$ cat config.mk
export PLATFORM = asap7
export DESIGN_NAME = pwm_duty_decoder
export DESIGN_NICKNAME = d
export VERILOG_FILES = /design/src/rtl/pwm_duty_decoder_pkg.sv /design/src/rtl/pwm_duty_channel.sv /design/src/rtl/pwm_duty_decoder.sv
export SDC_FILE = /design/constraint.sdc
export NUM_CORES = 1
export LEC_CHECK = 0
export ABC_AREA = 1
export BUFFER_PORTS_ARGS = -buffer_cell BUFx2_ASAP7_75t_R
export CORE_ASPECT_RATIO = 0.5
export CORE_MARGIN = 1
export CORE_UTILIZATION = 33
export CORNER = TC
export DETAILED_ROUTE_END_ITERATION = 10
export PLACE_DENSITY = 0.54
export SKIP_LAST_GASP = 1
export SLEW_MARGIN = 20
export SYNTH_ARGS = -nofsm -noshare
export SYNTH_HDL_FRONTEND = slang
export SYNTH_HIERARCHICAL = 1
export SYNTH_MINIMUM_KEEP_SIZE = 0
export SYNTH_SLANG_ARGS = --single-unit
$ cat constraint.sdc
# times in ps, capacitances in fF
create_clock -name clk -period 460 [get_ports clk]
set_input_delay 92 -clock clk [delete_from_list [all_inputs] [get_ports clk]]
set_output_delay 92 -clock clk [all_outputs]
set_load 1 [all_outputs]
$ cat src/rtl/pwm_duty_decoder_pkg.sv
// Shared constants for the PWM duty decoder: duty width, window length, synchroniser depth.
package pwm_duty_decoder_pkg;
  localparam int PWM_W       = 8;
  localparam int PWM_PERIOD  = 2**PWM_W;
  localparam int SYNC_STAGES = 2;
endpackage

$ cat src/rtl/pwm_duty_channel.sv
// One decoded PWM line: synchroniser, high-time counter, saturating capture and change flag.
module pwm_duty_channel
  import pwm_duty_decoder_pkg::*;
#(
  parameter int W = PWM_W
) (
  input  logic         clk,
  input  logic         reset,
  input  logic         pwm_in,
  input  logic         cap,
  input  logic         warm,
  output logic [W-1:0] duty,
  output logic         changed
);
  logic [SYNC_STAGES-1:0] sync_q, sync_d;
  logic [W:0]             high_q, high_d, cap_val;
  logic [W-1:0]           duty_q, duty_d, cap_sat;
  logic                   changed_q, changed_d;
  logic                   s;

  always_comb begin
    sync_d    = {sync_q[SYNC_STAGES-2:0], pwm_in};
    s         = sync_q[SYNC_STAGES-1];
    // The capture-cycle sample is folded in so the window is exactly 2^W samples.
    cap_val   = high_q + {{W{1'b0}}, s};
    cap_sat   = cap_val[W] ? {W{1'b1}} : cap_val[W-1:0];
    high_d    = cap ? '0 : cap_val;
    duty_d    = duty_q;
    changed_d = changed_q;
    if (cap && !warm) begin
      duty_d    = cap_sat;
      changed_d = (cap_sat != duty_q);
    end
  end

  always_ff @(posedge clk or negedge reset) begin
    if (!reset) begin
      sync_q    <= '0;
      high_q    <= '0;
      duty_q    <= '0;
      changed_q <= 1'b0;
    end else begin
      sync_q    <= sync_d;
      high_q    <= high_d;
      duty_q    <= duty_d;
      changed_q <= changed_d;
    end
  end

  assign duty    = duty_q;
  assign changed = changed_q;
endmodule

$ cat src/rtl/pwm_duty_decoder.sv
// Recovers per-channel PWM duty over a free-running 2^W-clock window and hands it
// out through a valid/ready handshake with overrun and change reporting.
module pwm_duty_decoder
  import pwm_duty_decoder_pkg::*;
#(
  parameter int W        = PWM_W,
  parameter int CHANNELS = 3
) (
  input  logic                  clk,
  input  logic                  reset,
  input  logic [CHANNELS-1:0]   pwm_in,
  output logic [CHANNELS*W-1:0] duty,
  output logic                  valid,
  input  logic                  ready,
  output logic                  overrun,
  output logic [CHANNELS-1:0]   changed
);
  logic [W-1:0] win_q, win_d;
  logic         warm_q, warm_d;
  logic         valid_q, valid_d;
  logic         overrun_q, overrun_d;
  logic         cap;

  always_comb begin
    cap       = &win_q;
    win_d     = win_q + 1'b1;
    warm_d    = warm_q;
    valid_d   = valid_q;
    overrun_d = overrun_q;
    if (cap) begin
      // First window after reset holds synchroniser fill and is discarded.
      warm_d = 1'b0;
      if (!warm_q) begin
        valid_d   = 1'b1;
        overrun_d = valid_q & ~ready;
      end
    end else if (valid_q && ready) begin
      valid_d   = 1'b0;
      overrun_d = 1'b0;
    end
  end

  always_ff @(posedge clk or negedge reset) begin
    if (!reset) begin
      win_q     <= '0;
      warm_q    <= 1'b1;
      valid_q   <= 1'b0;
      overrun_q <= 1'b0;
    end else begin
      win_q     <= win_d;
      warm_q    <= warm_d;
      valid_q   <= valid_d;
      overrun_q <= overrun_d;
    end
  end

  for (genvar g = 0; g < CHANNELS; g++) begin : g_ch
    pwm_duty_channel #(.W(W)) u_ch (
      .clk     (clk),
      .reset   (reset),
      .pwm_in  (pwm_in[g]),
      .cap     (cap),
      .warm    (warm_q),
      .duty    (duty[g*W +: W]),
      .changed (changed[g])
    );
  end

  assign valid   = valid_q;
  assign overrun = overrun_q;
endmodule
Word-level counts from Yosys, hierarchy flattened
Cells that the tools add are included.

word-level totals
  input bits = 6
  output and inout bits = 29
  logic and storage cells = 43
  bits in registers = 71

cells by class
  $add $sub $neg = 4
  eq/ne operators = 4
  bitwise operators = 2
  reduce and logical (&&, ||, !) cells = 6
  muxes and demuxes = 11

operators by type and width
  operator               number
  $add A9 B1 Y9          3
  $mux W9                3
  $mux W8                3
  $ne A8 B8 Y1           3
  $add A8 B1 Y8 const B  1
  $reduce_and A8 Y1      1
  $mux W1                5
  $logic_and A1 B1 Y1    2
  $ne A2 B2 Y1 const B   1
  $reduce_and A2 Y1      1
  $reduce_bool A2 Y1     1
  $and A1 B1 Y1          1
  $logic_not A1 Y1       1
  $not A1 Y1             1

Logic depth before layout (Yosys ltp)
Gate-level depths: netlist of run 1.

  depth in word-level cells = 4
  gate-level depth with buffers = 11
  depth with buffers taken out = 11

Cells and area by module
Netlist of run 1, hierarchy kept.

by module, submodules not included
  module            times used  sequential area each (µm²)  cells an instance  area an instance (µm²)
  pwm_duty_channel  3           7.582                       124                18.021
  pwm_duty_decoder  1           4.170                       47                 7.669

Worst setup path before layout of run 1
No wires, ideal clock.

  path kind = register to register
  start = reg win_q[0]
  end = reg g_ch[0].u_ch.changed_q
  stages on the path, launching flop included = 10
  path slack = 80.0 ps
  data arrival time = 354.8 ps
  clock period less this slack = 380.0 ps
  data required time = 434.9 ps
  library setup time = 25.1 ps
  buffers on the path = 0
  path through = DFFASRHQNx1 > NOR2x2 > NAND2x2 > NOR2x2 > INVx1 > NOR2x1 > INVx1 > AO21x1 > NOR3x1 > AOI21x1

on the way
  word-level cells in the longest chain between the ends = 2

ends and longest elaborated chain
  item                    line                    source
  from (decl)             pwm_duty_decoder.sv:18  logic [W-1:0] win_q, win_d;
  from (signal assigned)  pwm_duty_decoder.sv:50  win_q <= win_d;
  $reduce_and A8 Y1       pwm_duty_decoder.sv:25  cap = &win_q;
  via cap                 pwm_duty_decoder.sv:22  logic cap;
  $logic_and A1 B1 Y1     pwm_duty_channel.sv:30  if (cap && !warm) begin
  to (signal assigned)    pwm_duty_channel.sv:46  changed_q <= changed_d;
  to (decl)               pwm_duty_channel.sv:18  logic changed_q, changed_d;

The timed path passes the listed nets, and every way through them passes these cells.
A chain may end at the register's enable or synchronous reset.

Worst setup path in the final report of run 1
Same ends and word-level chain as after synthesis.

==> run metrics, run 1 <==
largest fanout on the critical path=12; HPWL after DPL=784 um; Area after DPL=69.7 um2; Post-Syn Area=61.7 um2; CP peak stage delay=76 ps; setup TNS=0 ps; post-synthesis register bit count=71; M2 Wirelength=460 um; proportion of layout cells with a drive suffix above 1=27.2%; Setup Fix Bufs, Post-CTS=0; Num CTS Buffers=9; maximum vdd drop=2.27 mV; gpl congestion=0.523; Main synth FF type=DFFASRHQNx1; Tot Pwr=0.591 mW; routed wl M4=46 um; FP Rows=35; WP data arrival=387 ps; routed wire length=1010 um; I/O Buffers=34; Max Root-Sink Buffers=2; min-delay worst type=in2reg; drt wl/cell=1.65 um; ANT cells=0; # DRC=0; Tightest Pin Transition=192 ps; die area=249 um2; pwr dens=8280 nW/um2; sequential fraction of the synthesis area=43.6%; Yosys top cell by area=DFFASRHQNx1; LEAKAGE=51.4 nW; Final min period=341 ps; htree depth=3; Routed Antenna Nets=0; Skew-Pair Late Insertion Delay=64 ps; first-pass GRT wire length=1690 um; via count=3668; largest net degree at the start of global routing=41; Gate Count Post-Synth=419; slew margin rel.=39.9%; # nets final=542; Area growth, synth to finish=15.6%; final setup vio count=0; Max Cap Viol=0; clk sinks=71; DR pass1 iterations=2; DRT iter0 DRCs=81; clock tree from TritonCTS=built; GR Overflow Total=0; CP cell instances=NOR2x2 -> NAND2x2 -> NOR2x2 -> INVx1 -> NOR2x1 -> INVx1 -> AO21x1 -> NOR3x1 -> AOI21x1; Startpoint Class=register; vias in the first global route=3491; final instance area=71.4 um2; final cycle utilization of the critical path=74.1%; RSZ-0062 raised after global routing=no; Worst Setup End Kind=register; drt via density=6.00; area of the core=182 um2; Die W=21.3 um; Post-synth ARST share=100%; Max Slew Vio Count=0; GRT Overall Usage=5.31%; filler instances=930; warning count from the yosys run=35; slowest cell on the critical path=DFFASRHQNx1; Starting Density=33.9%; crit path kind=reg2reg; CTS clk-pin slew, worst paths=25 ps; post-synth top area share=43.6%; Place WS=120 ps; synth cell count leaders=NOR2x1 (77), DFFASRHQNx1 (71), INVx1 (55), AO21x1 (31); Root Buffer=BUFx4; hold_buf cts=0; final worst slack=119 ps; WL M3=473 um; Synth cell types=24; # resized after CTS=0; Fin Hold WS=25.7 ps; Die Ht=11.7 um; I/O pins=35; final hold vios=0; fmax=2940 MHz; Synth Area per Inst=0.147 um2; count leader, synth=NOR2x1; Synth area leaders=DFFASRHQNx1 (44%), NOR2x1 (11%), XOR2x2 (6.5%); CP required=506 ps; status=complete, no violations; clk_skew=4.92 ps
## routing by layer
metal | part of all wire (%) | GRT usage, % | vias to the layer above
M2 | 45 | 12.7 | 2093
M1 | - | - | 1447
M6 | 0 | 0 | 0
M4 | 4.5 | 2.00 | 35
M7 | 0 | 0 | -
M3 | 47 | 9.86 | 93
M5 | 3.0 | 1.51 | 0
## cell type report
cell class	count	area [um2]	share of cell area, %
tap	70	2.04	2.86
sequential	71	26.9	37.7
clock buffer	12	1.37	1.92
multi-input combinational	282	31.7	44.4
tie	71	3.11	4.35
timing repair buffer	39	2.97	4.17
clock inverter	4	0.335	0.470
inverter	62	2.95	4.13
## worst max-delay path: cells and delay by family (launching register included)
kind | cells | cell delay, ps
AOI/OAI and AO/OA | 2 | 44
buffers and inverters | 2 | 81
DFF | 1 | 76
and+or+nand+nor | 5 | 118
## stage by stage
| step | utilization, % | instances |
|---|---|---|
| final | 39.2 | 611 |
| after global routing | 39.2 | 611 |
| after CTS | 39.2 | 611 |
| after detailed placement | 38.2 | 595 |
| after global placement | 38.2 | 595 |
| after floorplan | - | 486 |
## worst paths after layout
check,startpoint,to,slack [ps],cells after the start
min in group asynchronous,reset,g_ch[0].u_ch/duty[5],58,1
worst min-delay path,pwm_in[2],g_ch[2].u_ch/sync_q[0],26,1
worst max register to register,win_q[0],g_ch[0].u_ch/changed,119,9
worst min register to register,g_ch[0].u_ch/sync_q[0],g_ch[0].u_ch/sync_q[1],46,1
worst max-delay path,win_q[0],g_ch[0].u_ch/changed,119,9
max in group asynchronous,reset,g_ch[1].u_ch/high_q[6],290,2
## registers in the layout, indices dropped and copies added (netlist names)
register,count
g_ch.u_ch/high_q,27
valid,1
g_ch.u_ch/changed,3
win_q,8
warm_q,1
overrun,1
g_ch.u_ch/sync_q,6
g_ch.u_ch/duty,24
## cell families after synthesis
kind of cell           synth area share, %
flip-flops                            43.6
AND/OR/NAND/NOR                       30.4
other                                0.283
buffers and inverters                 4.77
AO/OA/AOI/OAI                         12.8
XOR/XNOR                              8.12
## placed cells by master (no fill, tap or decap)
cell          n
NOR3x1        9
OAI22x1       3
OA21x2        1
INVx3         5
BUFx10        1
NOR2x1       77
OAI21x1      14
XOR2x2       25
AND3x1        1
AOI21x1      26
INVx5         1
NAND2x1      26
INVx1        55
NOR2x2       17
NAND3x1       4
BUFx8         1
NAND3x2       3
BUFx2        35
BUFx4         9
BUFx6f        1
NAND2x2      14
INVx4         4
OR3x1         3
TIEHIx1      71
AND2x2       22
BUFx3         4
DFFASRHQNx1  71
AO21x1       31
XOR2x1        3
INVx2         1
XNOR2x2       3
## power by group
| part | switching (mW) | total, mW | internal [mW] |
|---|---|---|---|
| Combinational | 0.147 | 0.266 | 0.119 |
| Clock | 0.0685 | 0.126 | 0.0577 |
| Sequential | 0.0341 | 0.199 | 0.165 |
No activity file was read; power rests on OpenSTA's default activity.
==> run 2, diff against run 1 <==
- clock period: 460 -> 350 ps (I/O delays scaled with it)
==> run metrics, run 2 (synthesis gave the netlist of run 1 again) <==
I/O Buffers=34 (unchanged); Tightest Pin Transition=118 ps (-74.7 ps); via count=3675 (+0.19%); clk sinks=71 (unchanged); clock power share=21.7% (+0.3 points); min-delay worst type=in2reg; fmax=3090 MHz (+5.2%); Area growth, synth to finish=16.2%; drt via density=5.98 (-0.46%); area of the core=182 um2 (unchanged); internal reg-to-reg setup slack=26 ps (-93 ps); GRT Overall Usage=5.15% (-0.16 points); CTS clk-pin slew, worst paths=23 ps (-2 ps); crit path kind=reg2reg; Hold Path End=g_ch[0].u_ch/sync_q[0]; slew margin rel.=63.3% (+23 points); setup TNS=0 ps (unchanged); area of the multi-input gates=31.7 um2 (unchanged); Skew-Pair Late Insertion Delay=63 ps (about the same); routed wire length=975 um (-3.6%); GR Overflow Total=0 (unchanged); first-pass GRT wire length=1650 um (-2.4%); pwr dens=10900 nW/um2 (+32%); DRT iter0 DRCs=62 (-23%); Combinational Power Share=45.0% (about the same); M2 global-route usage=12.5% (-0.18 points); I/O pins=35 (unchanged); Starting Density=33.9% (unchanged); Final min period=324 ps (-16.8 ps); Setup Fix Bufs, Post-CTS=0 (unchanged); DR pass1 iterations=2 (unchanged); drt wl/cell=1.59 um (-4.2%); Die W=21.3 um (unchanged); Worst R2R End=g_ch[0].u_ch/changed; CP required=395 ps (-111 ps); die area=249 um2 (unchanged); final cycle utilization of the critical path=92.5% (+18 points); vias in the first global route=3448 (-1.2%); Max Root-Sink Buffers=2 (unchanged); maximum vdd drop=2.85 mV (+26%); crit path launch=g_ch[0].u_ch/high_q[3]; WP data arrival=369 ps (-18 ps); M3 usage in global routing=9.38% (-0.48 points); Area after DPL=69.9 um2 (+0.36%); final hold vios=0 (unchanged); Worst Setup End Kind=register; cell count of the worst reg-to-reg path=11 (+2); proportion of layout cells with a drive suffix above 1=28.3% (+1.1 points); FF-to-FF Start=g_ch[0].u_ch/high_q[3]; final instance area=71.8 um2 (+0.53%); ANT cells=0 (unchanged); Num CTS Buffers=9 (unchanged); Max Cap Viol=0 (unchanged); largest fanout on the critical path=9 (-3); Hold Path Origin=pwm_in[0]; Pint=0.460 mW (+35%); Max Slew Vio Count=0 (unchanged); NetSw=0.322 mW (+29%); max FFs per register=27 (unchanged); Root Buffer=BUFx4; most common cell after layout, fill and taps aside=NOR2x1; htree depth=3 (unchanged); LEAKAGE=52.0 nW (+1.2%); Die Ht=11.7 um (unchanged); Tot Pwr=0.782 mW (+32%); M4 Usage GRT=1.95% (-0.047 points); Startpoint Class=register; final setup vio count=0 (unchanged); Flop pwr share=33.3% (-0.4 points); # nets final=546 (+0.74%); commonest cells after routing, fill and taps aside=NOR2x1 (77), DFFASRHQNx1 (71), TIEHIx1 (71); largest net degree at the start of global routing=38 (-7.3%); Most Crowded Layer GR=M2; switching share of power=41.1% (-1.0 points); status=complete, no violations; Most flops, register=g_ch.u_ch/high_q; Reg area=26.9 um2 (unchanged); # DRC=0 (unchanged); gpl congestion=0.524 (+0.23%); HPWL after DPL=767 um (-2.2%); clk_skew=4.70 ps (-0.218 ps); filler instances=920 (-1.1%); FP Rows=35 (unchanged); Hold Path Stages=1 (unchanged); RSZ-0062 raised after global routing=no; clock tree from TritonCTS=built; Routed Antenna Nets=0 (unchanged)
run 2: per-layer routing:
metal | routed length, um | share of wire (%)
M2 | 448 | 46
M4 | 46 | 4.7
M5 | 29 | 3.0
M6 | 0 | 0
M3 | 450 | 46
M7 | 0 | 0
run 2: power groups by stage:
stage / registers, mW / clock network, mW / logic (mW)
6_report: 0.260 / 0.170 / 0.352
4_1_cts: 0.261 / 0.175 / 0.355
3_5_place_dp: 0.266 / 0 / 0.354
5_1_grt: 0.263 / 0.181 / 0.371
2_1_floorplan: 0.264 / 0 / 0.317
3_3_place_gp: 0.266 / 0 / 0.355
run 2: final cells by class:
class / count / share of cell area [%]
Inverter: 62 / 4.16
Tap cell: 70 / 2.84
Sequential cell: 71 / 37.5
Timing Repair Buffer: 43 / 4.53
Clock buffer: 14 / 2.26
Clock inverter: 2 / 0.203
Multi-Input combinational cell: 282 / 44.2
Tie cell: 71 / 4.33
run 2: worst max-delay path, cell delays in order (launching register included):
cell         delay (ps)
DFFASRHQNx1          82
NOR2x2               24
NAND2x2              20
INVx4                13
NAND2x2              10
OAI21x1              29
NAND2x2              34
NAND2x1              25
NOR2x1               16
OAI21x1              17
NOR3x1               20
AOI21x1              14
run 2: how the worst max path moves through the flow:
stage,to,slack [ps],cells past startpoint
floorplan,g_ch[0].u_ch/changed,-14,9
global placement,g_ch[0].u_ch/changed,31,11
detailed placement,g_ch[0].u_ch/changed,28,11
CTS,g_ch[0].u_ch/changed,26,11
global route,g_ch[0].u_ch/changed,13,11
finish,g_ch[0].u_ch/changed,26,11
run 2: repair_timing:
item,in CTS,in global routing
hold buffers,0,1
gates resized for setup,0,0
endpoints found under the hold margin,0,1
endpoints found under the setup margin,0,0
run 2: per-stage QoR:
| stage | worst slack [ps] | util [%] | hold WS (ps) | instances |
|---|---|---|---|---|
| floorplan | -13.7 | - | 43.3 | 486 |
| global placement | 30.7 | 38.4 | 47.3 | 598 |
| detailed placement | 27.6 | 38.4 | 47.5 | 598 |
| CTS | 25.8 | 39.4 | 2.71 | 614 |
| global route | 12.7 | 39.4 | 1.77 | 615 |
| finish | 26.1 | 39.4 | 6.88 | 615 |
==> run 3, diff against run 2 <==
- PLACE_DENSITY: 0.54 -> not set
- clock period: 350 -> 340 ps (I/O delays scaled with it)
==> run metrics, run 3 (synthesis gave the netlist of run 1 again) <==
CTS clk-pin slew, worst paths=23 ps (about the same); Skew-Pair Late Insertion Delay=64 ps (about the same); slew margin rel.=58.2% (-5.1 points); Area after DPL=70.5 um2 (+0.83%); die area=249 um2 (unchanged); status=complete, no violations; Die Ht=11.7 um (unchanged); Final min period=318 ps (-6.20 ps); clk_skew=5.10 ps (+0.402 ps); final cycle utilization of the critical path=93.4% (+0.90 points); crit path kind=reg2reg; most common cell after layout, fill and taps aside=NOR2x1; drt wl/cell=1.56 um (-1.8%); CP required=385 ps (-10 ps); Startpoint Class=register; GRT Overall Usage=5.13% (-0.024 points); WP data arrival=363 ps (-6 ps); final instance area=72.4 um2 (+0.91%); DRT iter0 DRCs=70 (+13%); Max Slew Vio Count=0 (unchanged); ANT cells=0 (unchanged); Num CTS Buffers=9 (unchanged); GR Overflow Total=0 (unchanged); routed wire length=964 um (-1.1%); Worst Setup End Kind=register; Most flops, register=g_ch.u_ch/high_q; clock tree from TritonCTS=built; # resized after CTS=0 (unchanged); LEAKAGE=53.1 nW (+2.2%); min-delay worst type=in2reg; RSZ-0062 raised after global routing=no; Area growth, synth to finish=17.3%; final setup vio count=0 (unchanged); I/O pins=35 (unchanged); proportion of layout cells with a drive suffix above 1=29.3% (+1.1 points); maximum vdd drop=2.44 mV (-14%); clk sinks=71 (unchanged); via count=3682 (+0.19%); DR pass1 iterations=2 (unchanged); Max Root-Sink Buffers=2 (unchanged); area of the core=182 um2 (unchanged); Setup Fix Bufs, Post-CTS=0 (unchanged); fmax=3150 MHz (+2.0%); Root Buffer=BUFx4; drt via density=5.95 (-0.46%); Tightest Pin Transition=134 ps (+16.3 ps); filler instances=928 (+0.87%); vias in the first global route=3531 (+2.4%); max FFs per register=27 (unchanged); setup TNS=0 ps (unchanged); Routed Antenna Nets=0 (unchanged); largest fanout on the critical path=9 (unchanged); final worst slack=22.3 ps (-3.80 ps); Fin Hold WS=5.20 ps (-1.68 ps); commonest cells after routing, fill and taps aside=NOR2x1 (74), DFFASRHQNx1 (71), TIEHIx1 (71); Starting Density=33.9% (unchanged); gpl congestion=0.530 (+1.2%); FP Rows=35 (unchanged); Place WS=21.2 ps (-6.44 ps); first-pass GRT wire length=1670 um (+0.79%); HPWL after DPL=764 um (-0.42%); largest net degree at the start of global routing=31 (-18%); I/O Buffers=34 (unchanged); Max Cap Viol=0 (unchanged); pwr dens=11300 nW/um2 (+3.7%); # DRC=0 (unchanged); htree depth=3 (unchanged); final hold vios=0 (unchanged); Die W=21.3 um (unchanged); # nets final=550 (+0.73%)
==> run 3: path summary, 6_finish.rpt <==
kind / cells past startpoint / end / slack (ps) / start
setup / recovery: 10 / g_ch[1].u_ch/changed / 22 / g_ch[1].u_ch/high_q[0]
hold / removal: 1 / g_ch[0].u_ch/sync_q[0] / 5 / pwm_in[0]
setup reg to reg: 10 / g_ch[1].u_ch/changed / 22 / g_ch[1].u_ch/high_q[0]
hold reg to reg: 1 / g_ch[2].u_ch/sync_q[1] / 46 / g_ch[2].u_ch/sync_q[0]
max in group asynchronous: 2 / g_ch[1].u_ch/high_q[1] / 222 / reset
min in group asynchronous: 1 / g_ch[0].u_ch/changed / 24 / reset
==> run 3: layout make-up <==
| cell class | instances | area, um2 | share of cell area [%] |
|---|---|---|---|
| multi-input cells | 282 | 31.9 | 44.0 |
| clock inverters | 1 | 0.0875 | 0.121 |
| tie cells | 71 | 3.11 | 4.29 |
| flip-flops and latches | 71 | 26.9 | 37.2 |
| repair buffers | 47 | 3.66 | 5.05 |
| inverters | 62 | 2.99 | 4.13 |
| well taps | 70 | 2.04 | 2.82 |
| clock buffers | 15 | 1.75 | 2.42 |
==> run 3: critical path, stage by stage, from the launching register on <==
cell         delay, ps
DFFASRHQNx1         72
NOR2x2              27
NAND2x2             32
NOR2x2              24
NAND3x2             24
NAND2x2             27
NAND2x1             26
NOR2x1              15
OAI21x1             15
NOR3x1              18
AOI21x1             14
==> run 3: timing repair <==
item,in CTS,in global routing
endpoints found under the hold margin,0,1
endpoints found under the setup margin,0,0
hold buffers,0,1
==> run 3: through the flow <==
| stage | std cells | util [%] | power (mW) |
|---|---|---|---|
| finish | 619 | 39.8 | 0.819 |
| global placement | 602 | 38.7 | 0.645 |
| detailed placement | 602 | 38.7 | 0.646 |
| CTS | 618 | 39.7 | 0.826 |
| global route | 619 | 39.8 | 0.854 |
| floorplan | 486 | - | 0.598 |
==> run 3: per-layer routing <==
metal,GRT usage [%],up-vias,wire (um)
M7,0,-,0
M5,1.54,0,31
M6,0,0,0
M2,12.3,2069,425
M4,1.52,39,41
M3,9.76,110,467
M1,-,1464,-
==> run 3: report_power, final <==
part           internal (mW)  switching (mW)  leakage, nW  total, mW
sequential             0.223          0.0417         11.0      0.265
combinational          0.169           0.205         39.8      0.374
clock                 0.0942          0.0860         2.30      0.180
